This design was run with a modified .lib file in place of the original IHP SG13G2 PDK's. Gate delays, capacitances and power were changed (see the excerpt below), so these are not the results of the original IHP SG13G2. The PDK's .lef, .gds and wire RC files are unchanged.

<file path="src/rtl/input_debounce.sv">
// input_debounce: two-flop synchronizer plus per-bit saturating counter debouncer with registered edge pulses
module input_debounce #(
    parameter int N = 2,
    parameter int STABLE_CYCLES = 4
) (
    input  logic         clock,
    input  logic         reset,
    input  logic [N-1:0] inputD,
    output logic [N-1:0] outputD,
    output logic [N-1:0] rise,
    output logic [N-1:0] fall,
    output logic         changed
);
    localparam int CW = $clog2(STABLE_CYCLES);
    logic [N-1:0]  s1, s2, differ, done;
    logic [CW-1:0] cnt [N];
    always_comb begin
        differ = s2 ^ outputD;
        for (int i = 0; i < N; i++)
            done[i] = differ[i] && cnt[i] == CW'(STABLE_CYCLES - 1);
    end
    always_ff @(posedge clock) begin
        if (reset) begin
            s1      <= '0;
            s2      <= '0;
            outputD <= '0;
            rise    <= '0;
            fall    <= '0;
            changed <= 1'b0;
            for (int i = 0; i < N; i++)
                cnt[i] <= '0;
        end else begin
            s1      <= inputD;
            s2      <= s1;
            outputD <= outputD ^ done;
            rise    <= done & s2;
            fall    <= done & ~s2;
            changed <= |done;
            // A bit counts only while it disagrees; a glitch or a qualification returns it to zero
            for (int i = 0; i < N; i++)
                cnt[i] <= (differ[i] && !done[i]) ? cnt[i] + 1'b1 : '0;
        end
    end
endmodule

</file>
<file path="config.mk">
export PLATFORM = ihp-sg13g2
export DESIGN_NAME = input_debounce
export DESIGN_NICKNAME = d
export VERILOG_FILES = /design/src/rtl/input_debounce.sv
export SDC_FILE = /design/constraint.sdc
export NUM_CORES = 1
export LEC_CHECK = 0
export BUFFER_PORTS_ARGS = -buffer_cell sg13g2_buf_2
export CAP_MARGIN = 40
export CORE_AREA = 20 20 83 86
export CTS_CLUSTER_DIAMETER = 120
export CTS_CLUSTER_SIZE = 8
export DETAILED_ROUTE_END_ITERATION = 10
export DIE_AREA = 0 0 103 106
export LIB_FILES = /design/modified/sg13g2_stdcell_typ_1p20V_25C.lib
export SLEW_MARGIN = 20
export SYNTH_ARGS = -nofsm -noshare
export SYNTH_HDL_FRONTEND = slang
export SYNTH_SLANG_ARGS = --single-unit
</file>
<file path="constraint.sdc">
create_clock -name clock -period 1.11 [get_ports clock]
set_input_delay 0.222 -clock clock [delete_from_list [all_inputs] [get_ports clock]]
set_output_delay 0.222 -clock clock [all_outputs]
set_load 0.005 [all_outputs]
</file>
<file path="ihp-sg13g2_excerpts/config.mk">
# Excerpt of ihp-sg13g2/config.mk
# The design's config.mk overrides what is set with ?=.
export DONT_USE_CELLS += \
sg13g2_lgcp_1 \
sg13g2_sighold \
sg13g2_slgcp_1 \
sg13g2_dfrbp_2
export MIN_ROUTING_LAYER    ?= Metal2
export MAX_ROUTING_LAYER    ?= Metal5
</file>
<file path="ihp-sg13g2_excerpts/tech.lef">
# Excerpt of ihp-sg13g2/lef/sg13g2_tech.lef
LAYER Metal2
  TYPE ROUTING ;
  DIRECTION VERTICAL ;
  PITCH 0.48 ;
  WIDTH 0.20 ;
END Metal2
LAYER Metal3
  TYPE ROUTING ;
  DIRECTION HORIZONTAL ;
  PITCH 0.42 ;
  WIDTH 0.20 ;
END Metal3
LAYER Metal4
  TYPE ROUTING ;
  DIRECTION VERTICAL ;
  PITCH 0.48 ;
  WIDTH 0.20 ;
END Metal4
LAYER Metal5
  TYPE ROUTING ;
  DIRECTION HORIZONTAL ;
  PITCH 0.42 ;
  WIDTH 0.20 ;
END Metal5
# Excerpt of ihp-sg13g2/lef/sg13g2_stdcell.lef
SITE CoreSite
  CLASS CORE ;
  SIZE 0.48 BY 3.78 ;
END CoreSite
</file>
<file path="ihp-sg13g2_excerpts/setRC.tcl">
# Excerpt of ihp-sg13g2/setRC.tcl
# Resistance in kohm and capacitance in pF, per um of wire. Final timing uses extracted values instead.
set_layer_rc -layer Metal2 -resistance 2.53519E-03 -capacitance 1.69121E-04
set_layer_rc -layer Metal3 -resistance 1.54329E-03 -capacitance 1.82832E-04
set_layer_rc -layer Metal4 -resistance 6.31424E-04 -capacitance 1.66454E-04
set_layer_rc -layer Metal5 -resistance 6.84051E-04 -capacitance 8.57431E-05
set_wire_rc -signal -resistance 2.07259E-03 -capacitance 1.73072E-04
set_wire_rc -clock -resistance 2.48603E-03 -capacitance 1.44812E-04
</file>
<file path="ihp-sg13g2_excerpts/modified/cells.lib">
/* Modified .lib (not the original IHP SG13G2 values) */
/* An excerpt, not the whole library; the values are the modified ones that the flow read. Cells:
   for some kinds of gate, the type with the most total area after synthesis of the first run. Some
   cells of the worst setup path after layout of the first run are included. Some of that path's
   arcs have their delay table, with only the index points near the path's slews and loads. The
   other tables are samples, cut to their first index points. Other cells, attributes and tables are
   omitted. */
/* /design/modified/sg13g2_stdcell_typ_1p20V_25C.lib (modified) */
library (sg13g2_stdcell_typ_1p20V_25C) {
  delay_model : table_lookup;
  capacitive_load_unit (1,pf);
  leakage_power_unit : "1pW";
  time_unit : "1ns";
  voltage_unit : "1V";
  input_threshold_pct_fall : 50;
  input_threshold_pct_rise : 50;
  nom_voltage : 1.2;
  output_threshold_pct_fall : 50;
  output_threshold_pct_rise : 50;
  slew_lower_threshold_pct_fall : 20;
  slew_lower_threshold_pct_rise : 20;
  slew_upper_threshold_pct_fall : 80;
  slew_upper_threshold_pct_rise : 80;
  power_lut_template (POWER_7x7ds1) {
    variable_1 : input_transition_time;
    variable_2 : total_output_net_capacitance;
  }
  lu_table_template (TIMING_DELAY_7x7ds1) {
    variable_1 : input_net_transition;
    variable_2 : total_output_net_capacitance;
  }
  power_lut_template (passive_POWER_7x1ds1) {
    variable_1 : input_transition_time;
  }
  cell (sg13g2_a21oi_1) {
    area : 9.072;
    cell_leakage_power : 204.914;
    pin (Y) {
      direction : "output";
      function : "!((A1*A2)+B1)";
      max_capacitance : 0.3;
      timing () {
        related_pin : "A1";
        timing_sense : negative_unate;
        timing_type : combinational;
        cell_rise (TIMING_DELAY_7x7ds1) {
          index_1 ("0.0186, 0.0966");
          index_2 ("0.001, 0.0234");
          values ( \
            "0.0445647, 0.169768", \
            "0.0690154, 0.200604" \
          );
        }
      }
    }
    pin (A1) {
      direction : "input";
      capacitance : 0.0020796;
    }
    pin (A2) {
      direction : "input";
      capacitance : 0.00210415;
    }
    pin (B1) {
      direction : "input";
      capacitance : 0.00198602;
    }
  }
  cell (sg13g2_buf_2) {
    area : 9.072;
    cell_leakage_power : 250.532;
    pin (X) {
      direction : "output";
      function : "A";
      max_capacitance : 0.6;
      timing () {
        related_pin : "A";
        timing_sense : positive_unate;
        timing_type : combinational;
        cell_rise (TIMING_DELAY_7x7ds1) {
          index_1 ("0.0186, 0.0966, 0.174");
          index_2 ("0.001, 0.0468, 0.078");
          values ( \
            "0.0482187, 0.108534, 0.146172", \
            "0.0804172, 0.141662, 0.179258", \
            "0.10125, 0.163769, 0.201423" \
          );
        }
      }
    }
    pin (A) {
      direction : "input";
      capacitance : 0.00230495;
    }
  }
  cell (sg13g2_dfrbpq_1) {
    area : 48.9888;
    cell_leakage_power : 505.411;
    pin (Q) {
      direction : "output";
      function : "IQ";
      max_capacitance : 0.3;
      timing () {
        related_pin : "CLK";
        timing_sense : non_unate;
        timing_type : rising_edge;
        cell_rise (TIMING_DELAY_7x7ds1) {
          index_1 ("0.0186, 0.0966, 0.174");
          index_2 ("0.001, 0.0234, 0.039");
          values ( \
            "0.162564, 0.230418, 0.275467", \
            "0.201638, 0.27009, 0.315259", \
            "0.228334, 0.29666, 0.341818" \
          );
        }
      }
    }
    pin (CLK) {
      direction : "input";
      capacitance : 0.00254811;
      internal_power () {
        rise_power (passive_POWER_7x1ds1) {
          index_1 ("0.0186, 0.0966, 0.174");
          values ( \
            "0.0156865, 0.0151379, 0.0151754" \
          );
        }
      }
    }
    pin (D) {
      direction : "input";
      capacitance : 0.00130605;
    }
    pin (RESET_B) {
      direction : "input";
      capacitance : 0.00467973;
    }
    ff (IQ,IQN) {
      clear : "RESET_B'";
      clocked_on : "CLK";
      next_state : "D";
    }
  }
  cell (sg13g2_inv_1) {
    area : 5.4432;
    cell_leakage_power : 79.384;
    pin (Y) {
      direction : "output";
      function : "!(A)";
      max_capacitance : 0.3;
      timing () {
        related_pin : "A";
        timing_sense : negative_unate;
        timing_type : combinational;
        cell_rise (TIMING_DELAY_7x7ds1) {
          index_1 ("0.0186, 0.0966, 0.174");
          index_2 ("0.001, 0.0234, 0.039");
          values ( \
            "0.0154235, 0.0636727, 0.0961028", \
            "0.0298751, 0.0955342, 0.129256", \
            "0.0370945, 0.120773, 0.158428" \
          );
        }
      }
    }
    pin (A) {
      direction : "input";
      capacitance : 0.00215059;
    }
  }
  cell (sg13g2_nand3_1) {
    area : 9.072;
    cell_leakage_power : 148.214;
    pin (Y) {
      direction : "output";
      function : "!(A*B*C)";
      max_capacitance : 0.3;
      timing () {
        related_pin : "A";
        timing_sense : negative_unate;
        timing_type : combinational;
        cell_rise (TIMING_DELAY_7x7ds1) {
          index_1 ("0.0186, 0.0966, 0.174");
          index_2 ("0.001, 0.0234, 0.039");
          values ( \
            "0.0184454, 0.0643588, 0.0954907", \
            "0.0354918, 0.095305, 0.127438", \
            "0.0439506, 0.119897, 0.155732" \
          );
        }
      }
    }
    pin (A) {
      direction : "input";
      capacitance : 0.00224622;
    }
    pin (B) {
      direction : "input";
      capacitance : 0.0023474;
    }
    pin (C) {
      direction : "input";
      capacitance : 0.00232375;
    }
  }
  cell (sg13g2_nor3_1) {
    area : 9.072;
    cell_leakage_power : 103.642;
    pin (Y) {
      direction : "output";
      function : "!(A+B+C)";
      max_capacitance : 0.3;
      timing () {
        related_pin : "A";
        timing_sense : negative_unate;
        timing_type : combinational;
        cell_rise (TIMING_DELAY_7x7ds1) {
          index_1 ("0.0186, 0.0966, 0.174");
          index_2 ("0.001, 0.0234, 0.039");
          values ( \
            "0.0821403, 0.294894, 0.440992", \
            "0.109504, 0.324193, 0.470749", \
            "0.126122, 0.347411, 0.494196" \
          );
        }
      }
      internal_power () {
        related_pin : "C";
        rise_power (POWER_7x7ds1) {
          index_1 ("0.0186, 0.0966");
          index_2 ("0.001, 0.0234");
          values ( \
            "0.00370559, 0.0041132", \
            "0.00353719, 0.00384558" \
          );
        }
      }
    }
    pin (A) {
      direction : "input";
      capacitance : 0.00210769;
    }
    pin (B) {
      direction : "input";
      capacitance : 0.00211558;
    }
    pin (C) {
      direction : "input";
      capacitance : 0.00202913;
    }
  }
  cell (sg13g2_or2_1) {
    area : 9.072;
    cell_leakage_power : 143.619;
    pin (X) {
      direction : "output";
      function : "(A+B)";
      max_capacitance : 0.3;
      timing () {
        related_pin : "A";
        timing_sense : positive_unate;
        timing_type : combinational;
        cell_rise (TIMING_DELAY_7x7ds1) {
          index_1 ("0.0186, 0.0966, 0.174");
          index_2 ("0.001, 0.0234");
          values ( \
            "0.0394567, 0.0856387", \
            "0.0654713, 0.11202", \
            "0.0822479, 0.129405" \
          );
        }
      }
    }
    pin (A) {
      direction : "input";
      capacitance : 0.00246875;
    }
    pin (B) {
      direction : "input";
      capacitance : 0.00229712;
    }
  }
  cell (sg13g2_tiehi) {
    area : 7.2576;
    cell_leakage_power : 65.034;
    pin (L_HI) {
      direction : "output";
      function : "1";
    }
  }
  cell (sg13g2_xnor2_1) {
    area : 14.5152;
    cell_leakage_power : 379.796;
    pin (Y) {
      direction : "output";
      function : "!(A^B)";
      max_capacitance : 0.3;
      timing () {
        related_pin : "A";
        timing_sense : non_unate;
        timing_type : combinational;
        cell_rise (TIMING_DELAY_7x7ds1) {
          index_1 ("0.0186, 0.0966, 0.174");
          index_2 ("0.001, 0.0234");
          values ( \
            "0.0446048, 0.15286", \
            "0.067189, 0.179238", \
            "0.0812187, 0.202021" \
          );
        }
      }
      internal_power () {
        related_pin : "B";
        rise_power (POWER_7x7ds1) {
          index_1 ("0.0186, 0.0966, 0.174");
          index_2 ("0.001, 0.0234, 0.039");
          values ( \
            "0.00978423, 0.00974357, 0.00952159", \
            "0.00936949, 0.0095634, 0.00951628", \
            "0.00937635, 0.00958054, 0.00951291" \
          );
        }
      }
    }
    pin (A) {
      direction : "input";
      capacitance : 0.00494718;
    }
    pin (B) {
      direction : "input";
      capacitance : 0.00447771;
    }
  }
}
</file>
(results with the modified .lib)
After elaboration in Yosys (flattened, before gate mapping)
Memories as Yosys holds them, arrays and structs flattened.
Index checks and enable logic that the tools add are counted.
{"block": "op_classes", "add_sub_neg": 2, "n_eq_ne": 2, "muxes": 7, "bitwise_logic": 7, "n_reduce_logical": 7}
{"operator": "2-bit 2-to-1 mux", "count": 4}
{"operator": "2-bit by 1-bit adder with 2-bit output, second input constant", "count": 2}
{"operator": "2-bit bitwise AND", "count": 2}
{"operator": "2-bit equality test, second input constant", "count": 2}
{"operator": "1-bit logical AND", "count": 4}
{"operator": "2-bit bitwise XOR", "count": 2}
{"operator": "1-bit 2-to-1 mux", "count": 3}
{"operator": "1-bit logical NOT", "count": 2}
{"operator": "2-bit NOT", "count": 1}
{"operator": "1-bit OR", "count": 2}
{"operator": "2-bit OR reduction", "count": 1}
{"block": "word_totals", "ff_bits": 11, "ramBits": 4, "inputBits": 4, "out_inout_bits": 7, "elab_cells": 32, "n_memories": 1}
{"name": "cnt", "words": 2, "word_bits": 2, "rd": 2, "rd_clocked_by_memory_dff": 0, "wr": 2, "line_no": "16", "rtl": "logic [CW-1:0] cnt [N];"}

Logic depth before layout (Yosys ltp)
Gate-level depths: netlist of the first run.
{"block": "logic_depth", "depth_word": 6, "depth_mapped": 3, "ltp_nobuf": 3}

Worst setup path before layout of the first run
No wires, ideal clock.
{"block": "synth_path", "path_kind": "reg-to-reg", "startpoint": "register outputD[1]", "endpoint": "register changed", "setup_ns": 0.118, "arrival_ns": 0.429, "t_required_ns": 0.992, "path_slack_ns": 0.564, "stages_incl_launch_ff": 4, "path_buffers": 0, "period_less_slack_ns": 0.546, "path_cell_list": "dfrbpq_1 xnor2_1 nor3_2 or2_1"}
{"block": "synth_between", "elab_chain_len": 3}
{"element": "start: declaration", "line_no": "9", "rtl": "output logic [N-1:0] outputD,"}
{"element": "start signal: assignment", "line_no": "35", "rtl": "outputD <= outputD ^ done;"}
{"element": "2-bit bitwise XOR", "line_no": "18", "rtl": "differ = s2 ^ outputD;"}
{"element": "1-bit logical AND", "line_no": "20", "rtl": "done[i] = differ[i] && cnt[i] == CW'(STABLE_CYCLES - 1);"}
{"element": "2-bit OR reduction", "line_no": "38", "rtl": "changed <= |done;"}
{"element": "end signal: assignment", "line_no": "38"}
{"element": "end: declaration", "line_no": "12", "rtl": "output logic changed"}
Every way passes these cells.
A chain may end at the register's enable or synchronous reset.

Worst setup path in the final report of the first run
{"block": "layout_path", "startpoint": "register outputD[1]", "endpoint": "output outputD[1]"}
No word-level cell between the ends.

The excerpt's cells in the synthesized netlist of the first run
{"cell_type": "dfrbpq_1", "count": 15, "area_um2": 734.8}
{"cell_type": "nor3_1", "count": 8, "area_um2": 72.6}
{"cell_type": "xnor2_1", "count": 4, "area_um2": 58.1}
{"cell_type": "inv_1", "count": 4, "area_um2": 21.8}
{"cell_type": "a21oi_1", "count": 2, "area_um2": 18.1}
{"cell_type": "nand3_1", "count": 2, "area_um2": 18.1}
{"cell_type": "or2_1", "count": 2, "area_um2": 18.1}
{"cell_type": "buf_2", "count": 1, "area_um2": 9.1}
{"cell_type": "tiehi", "count": 1, "area_um2": 7.3}
{"cell_type": "types not in the excerpt (7)", "count": 10, "area_um2": 103.4}
{"cell_type": "total", "count": 49, "area_um2": 1061.4}

Cell delays on the worst setup path of the routed design of the first run
Extracted parasitics: loads include the wires, and delays are computed at the effective capacitance, not at the whole load.
{"block": "layout_launch", "path_kind": "reg-to-output", "launch_clk_at_ns": 0.1387}
{"cell_type": "dfrbpq_1", "pins": "CLK to Q", "edge_in_out": "rise to rise", "wire_delay_in_ns": 0.0000, "in_slew_ns": 0.0334, "fanout": 5, "load_pF": 0.0201, "cell_delay_ns": 0.2279}
{"cell_type": "buf_2", "pins": "A to X", "edge_in_out": "rise to rise", "wire_delay_in_ns": 0.0003, "in_slew_ns": 0.0927, "fanout": 1, "load_pF": 0.0076, "cell_delay_ns": 0.0876}
{"block": "layout_path_end", "arrival_ns": 0.4545, "t_required_ns": 0.8880, "path_slack_ns": 0.4335}

(results with the modified .lib)
==> impl_summary.log, run 1 <==
[metrics] post-synthesis cell type count: 16
[metrics] pin count of the biggest net entering global routing: 9
[metrics] CTS max path bufs: 2
[metrics] placed wire-length estimate after detailed placement: 988 um
[metrics] highest signal layer in the routed design: Metal3
[metrics] worst hold path depth: 2
[metrics] core region area: 3770 um^2
[metrics] shortest period the worst path allows: 676 ps
[metrics] worst slack at placement: 352 ps
[metrics] Max FO, Critical Path: 5
[metrics] router iterations before antenna repair: 2
[metrics] final weighted congestion in routability-driven placement: 0.471
[metrics] post-layout power: 1.31 mW
[metrics] number of global-route vias before repair: 367
[metrics] total die area: 10900 um^2
[metrics] unrepaired setup endpoints after global routing: false
[metrics] flops & latches, synth: 15
[metrics] result of the run: complete, no violations
[metrics] Die Span Y: 106 um
[metrics] pins over their slew limit: 0
[metrics] required time reported for the critical path endpoint: 890 ps
[metrics] proportion of power drawn by flip-flops and latches: 80.6%
[metrics] standby leakage power: 176 nW
[metrics] hold-critical path endpoint: outputD[1]
[metrics] post-CTS resize count: 0
[metrics] critical path arrival: 450 ps
[metrics] Setup TNS Final: 0 ps
[metrics] initial standard-cell utilization of the core: 28.1%
[metrics] class of the worst hold path: input pin to flip-flop
[metrics] reg2reg setup slack: 510 ps
[metrics] # Max-Cap Violations: 0
[metrics] worst-case setup margin in the final layout: 434 ps
[metrics] switching part of the total: 8.93%
[metrics] beginning of the worst register-to-register path: outputD[1]
[metrics] fin crit share: 60.9%
[metrics] Chip Width: 103 um
[metrics] post-layout net count: 84
[metrics] antenna violations before repair: 0
[metrics] max-fanout violation count: 0
[metrics] Area growth, synth to finish: 23.1%
[metrics] final core utilization: 34.6%
[metrics] Cell Rows: 16
[metrics] power per cell area: 1000 nW/um^2
[metrics] kind of cell with the highest combined delay on the critical path: flip-flops
[metrics] non-filler cells in the finished layout: 79
[metrics] critical setup path kind: flip-flop to output pin
[metrics] number of tap cells inserted: 0
[metrics] hold path start: reset
[metrics] Metal2 WL: 714 um
[metrics] antenna-violating nets left: 0
[metrics] Slowest cell on crit path: sg13g2_dfrbpq_1
[metrics] number of placed instances with taps included: 73
[metrics] total routed wirelength: 1260 um
[metrics] capturing point of the worst reg2reg path: changed
[metrics] share of post-route cells with drive strength above 1: 22.8%
[metrics] Max Freq: 1480 MHz
[metrics] hold_buf cts: 0
[metrics] wire length of the first global-routing pass: 2090 um
[metrics] worst-case vdd ir drop: 3.39 mV
[metrics] routed length on Metal4: 0 um
[metrics] WL/cell: 16.0 um
[metrics] via count: 327
[metrics] Critical Path, Cell by Cell: buf_2
[metrics] worst rel slew slack: 96.0%
[metrics] Cell Area, Synth: 1060 um^2
[metrics] final number of hold-violating endpoints: 0
[metrics] endpoint kind of the worst setup timing path: output pin
[metrics] Max H-tree Level: 2
[metrics] root buffer cell: sg13g2_buf_2
[metrics] total clock buffers created by CTS: 5
[metrics] count of input and output buffers: 10
[metrics] count of boundary I/O pins: 11
[metrics] delay of the slowest cell on the worst path: 230 ps
[metrics] post-synthesis average cell area: 21.7 um^2
[metrics] clock share of power: 17.8%
[metrics] Setup crit start kind: flip-flop
[metrics] clock edge transition at the registers on the reported setup and hold paths: 30 ps
[metrics] insertion delay of the later-clocked pin in the worst-skew pair: 140 ps
[metrics] transition time at the pin with the least slew margin: 100 ps
[metrics] Inserted Diodes: 0
[metrics] DRC violation count after routing: 0
[metrics] Buf+Inv Stages, Crit Path: 1
[metrics] initial detailed-routing violation count: 8
[metrics] GR Util All Layers: 1.94%
[metrics] post-CTS setup-driven buffer insertion count: 0
[metrics] synthesized netlist cell count: 49
[metrics] post-DR vias/cell: 4.14
[metrics] Setup-failing EPs final: 0
[metrics] synth warn: 1
[metrics] total congestion overflow after global routing: 0
[metrics] TritonCTS clock tree: built
[metrics] Clock Skew: 5.47 ps
[metrics] TritonCTS Sinks: 15
[metrics] cell internal pwr: 1.19 mW
[metrics] cell depth of the worst flop-to-flop path: 3
[metrics] routed wire length on Metal3: 548 um
[metrics] register area share after synthesis: 69.2%
[metrics] combinational share of power: 1.6%
[metrics] Net Sw Power: 0.117 mW
[metrics] Critical Path Source: outputD[1]
## how the worst max path moves through the flow
stage               slack [ps]    endpoint  cells past startpoint
finish                     430  outputD[1]                      1
global placement           380     rise[0]                      4
floorplan                  560     changed                      3
detailed placement         350     changed                      5
CTS                        420  outputD[1]                      1
global route               400  outputD[1]                      1
## metrics by stage
step | cell area (um^2) | hold WS (ps)
detailed placement | 1250 | 261
global route | 1310 | 204
CTS | 1310 | 207
finish | 1310 | 210
global placement | 1250 | 259
floorplan | 1160 | 255
## power by group through the flow
stage / clock, mW / combinational (mW) / sequential, mW
6_report: 0.232 / 0.0208 / 1.05
5_1_grt: 0.261 / 0.0248 / 1.05
4_1_cts: 0.243 / 0.0207 / 1.05
2_1_floorplan: 0 / 0.0148 / 1.06
3_5_place_dp: 0 / 0.0206 / 1.06
3_3_place_gp: 0 / 0.0202 / 1.06
## cell type report
type / instances / area [um^2]
fillers: 252 / 2470
repair buffers: 11 / 98.0
flip-flops and latches: 15 / 735
clock buffers: 6 / 54.4
tie cells: 15 / 109
multi-input cells: 28 / 288
inverters: 4 / 21.8
## cell usage in the layout, fill, tap and decap left out, types with 2 or more instances in the layout
cell	netlist	routed
sg13g2_nor3_1	8	8
sg13g2_xnor2_1	4	4
sg13g2_nor2b_1	4	4
sg13g2_a21oi_1	2	2
sg13g2_buf_2	1	16
sg13g2_inv_1	4	4
sg13g2_nand3_1	2	2
sg13g2_dfrbpq_1	15	15
sg13g2_tiehi	1	15
sg13g2_or2_1	2	2
## synthesized netlist by cell type, drive strengths merged
cell    instances  area share [%]
a21o            1             1.2
a21oi           2             1.7
buf             1            0.85
dfrbpq         15              69
inv             4             2.1
nand2           2             1.7
nand3           2             1.7
nand3b          1             1.2
nor2            1            0.68
nor2b           4             3.4
nor3            9             8.4
or2             2             1.7
tiehi           1            0.68
xnor2           4             5.5
## layer usage
metal,up-vias,global-route usage [%]
Metal2,112,4.55
Metal5,-,0
Metal3,0,3.36
Metal1,215,-
Metal4,0,0
## flip-flops by register name, summed over array words and instances, names as in the netlist
| name | cells |
|---|---|
| cnt | 4 |
| s1 | 2 |
| s2 | 2 |
| outputD | 2 |
| rise | 2 |
| fall | 2 |
| changed | 1 |
## kinds of logic (layout without fill, tap and decap cells)
group	after synthesis	in the layout	share of synthesized area, %
simple gates	21	21	18.8
flops	15	15	69.2
buf+inv	5	21	2.91
xor+xnor	4	4	5.47
compound gates	3	3	2.91
other cells	1	15	0.684
(Power assumes the default switching activity.)
==> run 2: changes to the inputs <==
clock period = 0.8 ns   (was 1.11 ns; I/O delays follow)
(results with the modified .lib)
==> impl_summary.log, run 2 (synthesis results as in run 1) <==
[metrics] antenna-violating nets left: 0 (unchanged)
[metrics] post-layout power: 1.82 mW (was 1.31 mW)
[metrics] total clock buffers created by CTS: 5 (unchanged)
[metrics] worst-case vdd ir drop: 3.17 mV (was 3.39 mV)
[metrics] result of the run: complete, no violations (unchanged)
[metrics] Slowest cell on crit path: sg13g2_dfrbpq_1 (unchanged)
[metrics] CTS max path bufs: 2 (unchanged)
[metrics] count of boundary I/O pins: 11 (unchanged)
[metrics] unrepaired setup endpoints after global routing: false (unchanged)
[metrics] router iterations before antenna repair: 3 (was 2)
[metrics] initial standard-cell utilization of the core: 28.1% (unchanged)
[metrics] required time reported for the critical path endpoint: 640 ps (was 890 ps)
[metrics] post-CTS resize count: 0 (unchanged)
[metrics] Critical Path, Cell by Cell: buf_2 (unchanged)
[metrics] worst rel slew slack: 96.1% (was 96.0%)
[metrics] fin crit share: 77.2%
[metrics] wire length of the first global-routing pass: 2250 um (was 2090 um)
[metrics] # Max-Cap Violations: 0 (unchanged)
[metrics] endpoint kind of the worst setup timing path: output pin (unchanged)
[metrics] Chip Width: 103 um (unchanged)
[metrics] delay of the slowest cell on the worst path: 230 ps (about the same)
[metrics] Setup crit start kind: flip-flop (unchanged)
[metrics] Area growth, synth to finish: 23.1% (unchanged)
[metrics] Most flops, register: cnt (unchanged)
[metrics] GR Util All Layers: 2.10% (was 1.94%)
[metrics] critical setup path kind: flip-flop to output pin (unchanged)
[metrics] Setup TNS Final: 0 ps (unchanged)
[metrics] Max Freq: 1620 MHz
[metrics] DRC violation count after routing: 0 (unchanged)
[metrics] clock edge transition at the registers on the reported setup and hold paths: 30 ps (about the same)
[metrics] placed wire-length estimate after detailed placement: 964 um (was 988 um)
[metrics] shortest period the worst path allows: 618 ps
[metrics] pin count of the biggest net entering global routing: 8 (was 9)
[metrics] total routed wirelength: 1270 um (was 1260 um)
[metrics] most common cell after layout, fill and taps aside: sg13g2_buf_2 (unchanged)
[metrics] non-filler cells in the finished layout: 79 (unchanged)
[metrics] TritonCTS clock tree: built (unchanged)
[metrics] via count: 340 (was 327)
[metrics] number of flip-flops under the largest register name: 4 (unchanged)
[metrics] core region area: 3770 um^2 (unchanged)
[metrics] Max H-tree Level: 2 (unchanged)
[metrics] worst slack on hold paths: 153 ps (was 210 ps)
[metrics] Setup-failing EPs final: 0 (unchanged)
[metrics] insertion delay of the later-clocked pin in the worst-skew pair: 140 ps (about the same)
[metrics] post-layout net count: 84 (unchanged)
[metrics] share of post-route cells with drive strength above 1: 22.8% (unchanged)
[metrics] final weighted congestion in routability-driven placement: 0.472 (was 0.471)
[metrics] final number of hold-violating endpoints: 0 (unchanged)
[metrics] total congestion overflow after global routing: 0 (unchanged)
[metrics] critical path arrival: 460 ps (was 450 ps)
[metrics] Buf+Inv Stages, Crit Path: 1 (unchanged)
[metrics] transition time at the pin with the least slew margin: 98.0 ps (was 100 ps)
[metrics] number of global-route vias before repair: 391 (was 367)
[metrics] commonest non-fill, non-tap cells in the layout: sg13g2_buf_2 (16), sg13g2_dfrbpq_1 (15), sg13g2_tiehi (15), sg13g2_nor3_1 (8) (unchanged)
[metrics] antenna violations before repair: 0 (unchanged)
[metrics] total die area: 10900 um^2 (unchanged)
[metrics] Die Span Y: 106 um (unchanged)
[metrics] pins over their slew limit: 0 (unchanged)
[metrics] number of placed instances with taps included: 73 (unchanged)
[metrics] fill cell count: 240 (was 252)
[metrics] power per cell area: 1390 nW/um^2 (was 1000 nW/um^2)
[metrics] reg2reg setup slack: 210 ps (was 510 ps)
[metrics] hold_buf cts: 0 (unchanged)
[metrics] kind of cell with the highest combined delay on the critical path: flip-flops (unchanged)
[metrics] final core utilization: 34.6% (unchanged)
[metrics] root buffer cell: sg13g2_buf_2 (unchanged)
[metrics] number of tap cells inserted: 0 (unchanged)
[metrics] class of the worst hold path: input pin to flip-flop (unchanged)
[metrics] initial detailed-routing violation count: 12 (was 8)
[metrics] Cell Rows: 16 (unchanged)
[metrics] standby leakage power: 179 nW (was 176 nW)
[metrics] post-CTS setup-driven buffer insertion count: 0 (unchanged)
[metrics] Clock Skew: 2.71 ps (was 5.47 ps)
[metrics] TritonCTS Sinks: 15 (unchanged)
[metrics] WL/cell: 16.0 um (about the same)
[metrics] post-DR vias/cell: 4.30 (was 4.14)
[metrics] count of input and output buffers: 10 (unchanged)
[metrics] Max FO, Critical Path: 5 (unchanged)
[metrics] Inserted Diodes: 0 (unchanged)
[metrics] max-fanout violation count: 0 (unchanged)
[run 2: report_power, final]
group	total, mW	switching [mW]	internal (mW)
registers	1.46	0.00434	1.46
clock network	0.325	0.146	0.179
logic	0.0289	0.0148	0.0141
[run 2: area by class of cell]
type	count	area [um^2]	area share [%]
Sequential cell	15	735	56.2
Multi-Input combinational cell	28	288	22.1
Tie cell	15	109	8.33
Timing Repair Buffer	11	98.0	7.50
Clock buffer	6	54.4	4.17
Inverter	4	21.8	1.67
[run 2: routing by layer]
| layer | wire, um | up-vias | GRT usage, % | part of all wire [%] |
|---|---|---|---|---|
| Metal1 | - | 216 | - | - |
| Metal2 | 709 | 124 | 5.15 | 56 |
| Metal3 | 557 | 0 | 3.49 | 44 |
| Metal4 | 0 | 0 | 0 | 0 |
| Metal5 | 0 | - | 0 | 0 |
[run 2: worst paths after layout]
path / start / end / depth (start not counted)
setup / recovery: outputD[1] / outputD[1] / 1
hold / removal: reset / outputD[1] / 2
setup reg to reg: outputD[1] / changed / 3
hold reg to reg: s1[1] / s2[1] / 1
[run 2: per-stage QoR]
step,worst slack [ps],area (um^2)
after floorplan,254,1160
after global placement,221,1250
after detailed placement,210,1250
after CTS,173,1310
after global routing,141,1310
final,182,1310
